==> src/rtl/adder_pkg.sv <==
// adder_pkg
// Shared definitions for the sequential add/subtract unit.
//   state_t         : operation FSM encoding (IDLE, BUSY, DONE)
//   nchunk()        : cycles per operation for a given WIDTH/CHUNK
//   idx_width()     : chunk-index counter width, clog2(NCHUNK) with a floor of 1
//   NCHUNK / IDX_W  : values for the default 16/4 configuration
//   cfg_ok()        : legal-configuration test used by the elaboration check
package adder_pkg;

  typedef enum logic [1:0] {
    IDLE = 2'd0,
    BUSY = 2'd1,
    DONE = 2'd2
  } state_t;

  function automatic int nchunk(input int width, input int chunk);
    return width / chunk;
  endfunction

  // A single-chunk configuration still needs a 1-bit counter to exist.
  function automatic int idx_width(input int n);
    return (n > 1) ? $clog2(n) : 1;
  endfunction

  function automatic bit cfg_ok(input int width, input int chunk);
    return (chunk >= 1) && (width >= chunk) && ((width % chunk) == 0);
  endfunction

  localparam int WIDTH_DEF = 16;
  localparam int CHUNK_DEF = 4;
  localparam int NCHUNK    = nchunk(WIDTH_DEF, CHUNK_DEF);
  localparam int IDX_W     = idx_width(NCHUNK);

endpackage

==> src/rtl/chunk_adder.sv <==
// chunk_adder
// Combinational CHUNK-bit adder slice, reused every cycle by seq_adder_flags.
//   a, b   : slice operands
//   cin    : carry into bit 0
//   s      : slice sum
//   cout   : carry out of the top bit
//   c_msb  : carry into the top bit (feeds the overflow flag on the last slice)
module chunk_adder #(
  parameter int CHUNK = 4
) (
  input  logic [CHUNK-1:0] a,
  input  logic [CHUNK-1:0] b,
  input  logic             cin,
  output logic [CHUNK-1:0] s,
  output logic             cout,
  output logic             c_msb
);

  logic [CHUNK:0] full;

  assign full  = {1'b0, a} + {1'b0, b} + {{CHUNK{1'b0}}, cin};
  assign s     = full[CHUNK-1:0];
  assign cout  = full[CHUNK];
  // Sum bit = a ^ b ^ carry-in, so the carry into the top bit falls out by XOR.
  assign c_msb = full[CHUNK-1] ^ a[CHUNK-1] ^ b[CHUNK-1];

endmodule

==> src/rtl/seq_adder_flags.sv <==
// seq_adder_flags
// Multi-cycle WIDTH-bit add/subtract unit with sign, zero, carry, parity and
// overflow flags. One CHUNK-bit slice is added per cycle, so an operation takes
// NCHUNK = WIDTH/CHUNK cycles in BUSY.
//   clk, rst            : clock, asynchronous active-high reset
//   in_valid / in_ready : operand handshake (in_ready = state IDLE)
//   x, y, sub           : operands; sub=1 computes x + ~y + 1
//   out_valid/out_ready : result handshake (out_valid = state DONE)
//   z                   : result, modulo 2^WIDTH
//   sign, zero, carry, parity, overflow : status of z (carry=1 means no borrow on sub)
module seq_adder_flags
  import adder_pkg::*;
#(
  parameter int WIDTH = 16,
  parameter int CHUNK = 4
) (
  input  logic             clk,
  input  logic             rst,
  input  logic             in_valid,
  output logic             in_ready,
  input  logic [WIDTH-1:0] x,
  input  logic [WIDTH-1:0] y,
  input  logic             sub,
  output logic             out_valid,
  input  logic             out_ready,
  output logic [WIDTH-1:0] z,
  output logic             sign,
  output logic             zero,
  output logic             carry,
  output logic             parity,
  output logic             overflow
);

  localparam int               NCHUNK_L = nchunk(WIDTH, CHUNK);
  localparam int               IDX_W_L  = idx_width(NCHUNK_L);
  localparam logic [IDX_W_L-1:0] LAST_IDX = IDX_W_L'(NCHUNK_L - 1);

  if (!cfg_ok(WIDTH, CHUNK)) begin : g_cfg_check
    $error("seq_adder_flags: WIDTH must be a positive multiple of CHUNK");
  end

  state_t               state, state_nxt;
  logic [IDX_W_L-1:0]   idx;
  logic [WIDTH-1:0]     a_r, b_r;
  logic [WIDTH-1:0]     z_r, z_nxt;
  logic                 cy_r;
  logic                 zacc_r;
  logic                 sign_r, zero_r, carry_r, parity_r, ovf_r;
  logic [CHUNK-1:0]     a_sl, b_sl, s_sl;
  logic                 cout, c_msb;
  logic                 accept, last;

  // Handshake outputs are pure state decodes.
  assign in_ready  = (state == IDLE);
  assign out_valid = (state == DONE);
  assign accept    = in_valid & in_ready;
  assign last      = (idx == LAST_IDX);

  assign a_sl = a_r[idx*CHUNK +: CHUNK];
  assign b_sl = b_r[idx*CHUNK +: CHUNK];

  chunk_adder #(.CHUNK(CHUNK)) u_slice (
    .a     (a_sl),
    .b     (b_sl),
    .cin   (cy_r),
    .s     (s_sl),
    .cout  (cout),
    .c_msb (c_msb)
  );

  always_ff @(posedge clk or posedge rst) begin
    if (rst) begin
      state <= IDLE;
    end else begin
      state <= state_nxt;
    end
  end

  always_comb begin
    state_nxt = state;
    case (state)
      IDLE:    if (in_valid)  state_nxt = BUSY;
      BUSY:    if (last)      state_nxt = DONE;
      DONE:    if (out_ready) state_nxt = IDLE;
      default:                state_nxt = IDLE;
    endcase
  end

  // Result word with the current slice merged in; on the last slice this is
  // the final z, which the flags are taken from.
  always_comb begin
    z_nxt = z_r;
    z_nxt[idx*CHUNK +: CHUNK] = s_sl;
  end

  // Operand capture: subtraction is folded in as an inverted y plus carry-in 1.
  always_ff @(posedge clk) begin
    if (accept) begin
      a_r <= x;
      b_r <= sub ? ~y : y;
    end
  end

  always_ff @(posedge clk or posedge rst) begin
    if (rst) begin
      idx      <= '0;
      cy_r     <= 1'b0;
      zacc_r   <= 1'b0;
      z_r      <= '0;
      sign_r   <= 1'b0;
      zero_r   <= 1'b0;
      carry_r  <= 1'b0;
      parity_r <= 1'b0;
      ovf_r    <= 1'b0;
    end else if (accept) begin
      idx    <= '0;
      cy_r   <= sub;
      zacc_r <= 1'b1;
    end else if (state == BUSY) begin
      z_r    <= z_nxt;
      cy_r   <= cout;
      zacc_r <= zacc_r & ~|s_sl;
      idx    <= idx + IDX_W_L'(1);
      if (last) begin
        idx      <= '0;
        sign_r   <= z_nxt[WIDTH-1];
        parity_r <= ~^z_nxt;
        zero_r   <= zacc_r & ~|s_sl;
        carry_r  <= cout;
        ovf_r    <= c_msb ^ cout;
      end
    end
  end

  assign z        = z_r;
  assign sign     = sign_r;
  assign zero     = zero_r;
  assign carry    = carry_r;
  assign parity   = parity_r;
  assign overflow = ovf_r;

endmodule
==> config.mk <==
export PLATFORM = ihp-sg13g2
export DESIGN_NAME = seq_adder_flags
export DESIGN_NICKNAME = d
export VERILOG_FILES = /design/src/rtl/adder_pkg.sv /design/src/rtl/chunk_adder.sv /design/src/rtl/seq_adder_flags.sv
export SDC_FILE = /design/constraint.sdc
export NUM_CORES = 1
export LEC_CHECK = 0
export ABC_AREA = 1
export BUFFER_PORTS_ARGS = -buffer_cell sg13g2_buf_2
export CAP_MARGIN = 10
export CORE_UTILIZATION = 52
export CTS_CLUSTER_DIAMETER = 30
export CTS_CLUSTER_SIZE = 6
export DETAILED_ROUTE_END_ITERATION = 8
export GPL_TIMING_DRIVEN = 0
export MAX_ROUTING_LAYER = Metal4
export PLACE_DENSITY_LB_ADDON = 0.25
export SYNTH_ARGS = -nofsm -noshare
export SYNTH_HDL_FRONTEND = slang
export SYNTH_SLANG_ARGS = --single-unit
==> constraint.sdc <==
create_clock -name clk -period 1.7 [get_ports clk]
set_input_delay 0.34 -clock clk [delete_from_list [all_inputs] [get_ports clk]]
set_output_delay 0.34 -clock clk [all_outputs]
set_load 0.02 [all_outputs]
==> Word-level counts from Yosys, hierarchy flattened <==
Index checks and enable logic that the tools add are counted.
{ "totals": {"inputBits": 37, "romBits": 0, "latch_bits": 0, "word_cells": 54, "n_memories": 0, "output_inout_bits": 23, "reg_bits": 59, "ram_bits": 0} }
{ "classes": {"eq_ne": 6, "multipliers": 0, "bitwise": 7, "order_cmp": 0, "reduce_logical": 8, "mux": 13, "add_sub_neg": 4, "n_shift": 4, "div": 0} }
{ "op_table": {"columns": ["cell", "count"], "rows": [
  ["4-bit negation with 34-bit output", 1],
  ["4-bit by 34-bit variable shift with 16-bit output, first input constant", 1],
  ["4-bit by 34-bit indexed part select with 16-bit output", 1],
  ["16-bit by 5-bit indexed part select with 4-bit output", 2],
  ["16-bit bitwise mux", 1],
  ["16-bit 2-to-1 mux", 1],
  ["16-bit inverter", 1],
  ["16-bit XNOR reduction", 1],
  ["2-bit 2-to-1 mux", 6],
  ["2-bit case mux with 3 select lines", 1],
  ["3-bit AND reduction", 2],
  ["4-bit by 4-bit adder with 5-bit output", 1],
  ["5-bit by 1-bit adder with 5-bit output", 1],
  ["2-bit == test, second input constant", 2],
  ["1-bit 2-to-1 mux", 4],
  ["2-bit inequality test, second input constant", 2],
  ["4-bit OR reduction", 1],
  ["1-bit XOR", 3],
  ["2-bit by 1-bit adder with 2-bit output, second input constant", 1],
  ["1-bit AND", 2],
  ["2-bit by 1-bit == test with 1-bit output, second input constant", 1],
  ["2-bit logical NOT", 1],
  ["2-bit by 1-bit inequality test with 1-bit output, second input constant", 1],
  ["2-bit AND reduction", 1],
  ["other kinds (3)", 3]
]} }

==> Depth between registers and ports, before layout <==
{ "depth": {"depth_word": 8, "depth_mapped": 23, "mapped_depth_nobuf": 22} }

==> By module <==
A second synthesis with hierarchy kept.
{ "unflattened": {"hier_cells": 380, "area_unflattened_um2": 6070.3} }
{ "modules_own_cells": {"columns": ["module", "n_inst", "seq_area_each_um2", "area_each_um2", "cells_per_inst"], "rows": [
  ["seq_adder_flags", 1, 2890.3, 5834.4, 356],
  ["chunk_adder", 1, 0.0, 235.9, 24]
]} }

==> Worst setup path before layout <==
Ideal clock, no wire load.
{ "synth_path": {"path_type": "register to register", "startpoint": "register idx[1]", "endpoint": "register parity_r (netlist: parity)", "path_slack_ns": -0.028, "arrival_ns": 1.608, "required_ns": 1.581, "stages_incl_launch_ff": 21, "synth_period_minus_slack_ns": 1.728, "path_buffers": 1, "setup_time_ns": 0.119, "cell_sequence": "dfrbpq_1 > buf_16 > nor2_2 > nand2_1 > nand2_2 > nor2_2 > nand2_2 > a21oi_2 > inv_1 > nand2_2 > nand2_2 > nand2_2 > nand3_1 > nand2_2 > nand2_2 > nand2_2 > xor2_1 > xnor2_1 > nand2_1 > nand3_1 > nand2_1"} }
{ "synth_via": {"elab_chain_len": 6, "word_cells_on_any_way": 11, "cone_classes": "add/sub: 3; eq/ne: 1; shift: 4; mux: 1; reduce/logical: 2"} }
{ "synth_rtl": {"columns": ["element", "line_no", "rtl"], "rows": [
  ["from (decl)", "seq_adder_flags.sv:43", "logic [IDX_W_L-1:0] idx;"],
  ["from (signal assigned)", "seq_adder_flags.sv:123", "idx <= idx + IDX_W_L'(1);"],
  ["16-bit by 5-bit indexed part select with 4-bit output, on equally long branches", "seq_adder_flags.sv:59, seq_adder_flags.sv:60", null],
  ["4-bit by 4-bit adder with 5-bit output", "chunk_adder.sv:21", "assign full = {1'b0, a} + {1'b0, b} + {{CHUNK{1'b0}}, cin};"],
  ["5-bit by 1-bit adder with 5-bit output", "chunk_adder.sv:21", null],
  ["4-bit by 34-bit indexed part select with 16-bit output", "seq_adder_flags.sv:93", "z_nxt[idx*CHUNK +: CHUNK] = s_sl;"],
  ["16-bit bitwise mux", "seq_adder_flags.sv:93", null],
  ["16-bit XNOR reduction", "seq_adder_flags.sv:127", "parity_r <= ~^z_nxt;"],
  ["to (signal assigned)", "seq_adder_flags.sv:127", null],
  ["to (decl)", "seq_adder_flags.sv:48", "logic sign_r, zero_r, carry_r, parity_r, ovf_r;"]
]} }
Parallel ways exist; a longest one is shown, timed or not.
A chain may end at the register's enable or synchronous reset.

==> Final worst setup path <==
{ "layout_path": {"startpoint": "register idx[0]", "endpoint": "register parity_r (netlist: parity)"} }
The elaborated chain is that of the path after synthesis.

==> flow_summary.yaml <==
synth:
  ys_warn_count: 1
  synth_seq_area_share_pct: 44.2
  ys_types: 27
  synth_comb_area_leader: "simple AND/OR/NAND/NOR gates"
  syn_avg_cell_area_um2: 14.4
  muxShareOfSynthArea_pct: 4.44
  netlist_instances: 455
  ys.flop_type: "dfrbpq_1"
  syn-cell-area_mm2: 0.00653
  synth-xor-area-share_pct: 6.44
  synth_compound_area_share_pct: 7.63
  synth-seq-cells: 59
  synth-simple-area-share_pct: 30.9
drt:
  ant_nets: 0
  drt-metal2-wl_mm: 8.08
  wl_per_cell_um: 22.1
  wl_metal4_um: 774
  drt_iter0_drc: 330
  route.detailed.drc: 0
  highest_layer: "Metal4"
  first_pass_iters: 5
  metal3WireLength_mm: 5.76
  vias: 3638
  via_per_inst: 5.51
  drt_wl_total_mm: 14.6
cts:
  cts_tree: "done"
  clk_latency_ns: 0.33
  clkSlewWorstSetupHoldPaths_ns: 0.03
  cts.sinks: 59
  htree_levels: 4
  holdBufCountCts: 0
  ctsRootBufferMaster: "buf_4"
  clock_path_buffers: 2
  cts_buffers: 17
final_layout:
  multi_input_area_mm2: 0.00333
  insertedDiodeCount: 0
  layout.nets: 684
  area.growth.synth_to_final_pct: 33.7
  final.fill_count: 561
  drive_gt1_share_pct: 23.8
  seq_area_mm2: 0.00289
sta:
  fmax_mhz: 482
  fin_setup_tns_ns: -1.29
  finalWorstSetupSlack_ns: -0.376
  slew_violations: 0
  drv_fanout: 1
  min_period_ns: 2.08
  slew_headroom_pct: 89.0
  finalHoldViolCount: 0
  tightest_slew_ns: 0.275
  skew_ns: 0.00439
  rsz0062_at_grt: "yes"
  setup_viol: 8
  min_period_over_period_pct: 122
global_routing:
  grt_max_degree: 17
  grt_overflow: 0
  antenna_found_initial: 0
  grt_pass1_vias: 3645
  grt_pass1_wl_mm: 23.3
  grtUsageTotal_pct: 13.3
job:
  maxCapViolations: 0
floorplan:
  die-area_mm2: 0.0216
  ioPinCount: 60
  core-area_mm2: 0.0122
  tap_cells: 0
  die_w_um: 147
  die_h_um: 147
  start_util_pct: 53.5
  fp-row-count: 29
setup_path:
  critPathSlowestCell: "dfrbpq_2"
  start_kind: "register"
  cp.buffers_inverters: 6
  crit_type: "reg2reg"
  end_kind: "register"
  required_ns: 1.92
  worst-path-max-fanout: 7
  max_stage_delay_ns: 0.20
  startpoint: "idx[0]"
  crit_family: "simple AND/OR/NAND/NOR gates"
  arrival_ns: 2.29
  cp_common_cell: "nand2_1"
  crit_chain: "buf_8, buf_1, nand2_2, inv_4, buf_8, nand2_1, nand2_2, nor2_2, xor2_1, nor2_1, nor2b_2, nand2_2, buf_1, buf_1, nand3_1, nand2_1, nand2_1, nand2_1, nand2_1, nand2_2, xnor2_1, nand2_1, nand3_1, nand2_1"
  r2r-start: "idx[0]"
min_path:
  hp-class: "in2reg"
  min-delay-start: "x[0]"
place:
  gp_congestion: 0.610
  io_buffers: 58
  dp_hpwl_mm: 10.4
outcome:
  status: "finished, violations left"
  violations: "max-fanout violations, negative setup slack"
==> layout make-up <==
cell class | count | area share [%]
clock inverters | 5 | 0.312
plain buffers | 18 | 2.64
clock buffers | 27 | 5.32
tie cells | 32 | 2.66
flip-flops and latches | 59 | 33.1
inverters | 28 | 2.35
multi-input cells | 348 | 38.1
repair buffers | 143 | 15.5
==> kinds of logic (layout without fill, tap and decap cells) <==
group,Yosys count,count (layout)
buf+inv,47,221
flops,59,59
compound gates,53,53
other cells,1,32
simple gates,250,250
xor+xnor,29,29
mux,16,16
==> cells in the final DEF (no fill, tap or decap) <==
master,synthesis,routed
a21oi_1,21,18
a21oi_2,1,4
a22oi_1,7,7
buf_1,11,92
buf_16,1,5
buf_2,2,67
buf_4,4,2
buf_8,1,22
dfrbpq_1,59,57
dfrbpq_2,0,2
inv_1,23,26
inv_2,3,2
inv_4,0,2
inv_8,2,3
mux2_1,16,16
nand2_1,138,117
nand2_2,21,42
nand2b_1,10,10
nand3_1,40,40
nand4_1,1,1
nor2_1,26,25
nor2_2,4,5
nor2b_1,7,6
nor2b_2,0,1
nor3_1,1,1
o21ai_1,24,24
or2_1,2,2
tiehi,1,32
xnor2_1,26,26
xor2_1,3,3
==> path summary, 6_finish.rpt <==
path | end | slack [ns] | cells after the start
hold / removal | a_r[0] | 0.18 | 3
max in group asynchronous | state[0] | 0.85 | 4
min in group asynchronous | z[9] | 0.45 | 3
setup / recovery | parity | -0.38 | 24
setup reg to reg | parity | -0.38 | 24
hold reg to reg | sign | 0.29 | 2
==> layer usage <==
layer | vias to the layer above | global-route usage [%]
Metal3 | 136 | 13.4
Metal5 | - | -
Metal1 | 1871 | -
Metal2 | 1631 | 26.2
Metal4 | 0 | 0.363
==> worst min-delay path, delay by kind of cell <==
kind / cells / cell delay (ns)
AOI/OAI and AO/OA: 1 / 0.03
and+or+nand+nor: 1 / 0.03
buffers and inverters: 1 / 0.05
==> flip-flops by register name, indices dropped and copies added, names as in the netlist <==
| signal | count |
|---|---|
| a_r | 16 |
| b_r | 16 |
| carry | 1 |
| cy_r | 1 |
| idx | 2 |
| overflow | 1 |
| parity | 1 |
| sign | 1 |
| state | 2 |
| z | 16 |
| zacc_r | 1 |
| zero | 1 |
==> Yosys cell counts (7+ instances only) <==
cell type	instances	area [um2]
nor2b_1	7	63.5
inv_1	23	125
o21ai_1	24	218
dfrbpq_1	59	2890
mux2_1	16	290
nand3_1	40	363
buf_1	11	79.8
nor2_1	26	189
a22oi_1	7	75.9
a21oi_1	21	191
nand2b_1	10	90.7
nand2_1	138	1000
xnor2_1	26	377
nand2_2	21	229
==> repair_timing <==
item	4_1_cts	5_1_grt
setup buffers	55	23
setup endpoints to repair	20	15
gates resized for setup	58	11
pin swaps	33	28
gates cloned	0	0
==> metrics by stage <==
step	std cells	area, um2	hold slack [ns]	util, %	setup slack [ns]
after floorplan	486	6770	0.265	-	-0.00561
after global placement	544	7290	0.278	59.8	-0.396
after detailed placement	565	7450	0.280	61.0	-0.863
after CTS	651	8700	0.167	71.3	-0.330
after global routing	660	8740	0.157	71.6	-0.513
final	660	8740	0.182	71.6	-0.376
Power is left out: the tool's default activity adds up to more than one toggle a clock period on the data nets, which glitch-free logic cannot reach.
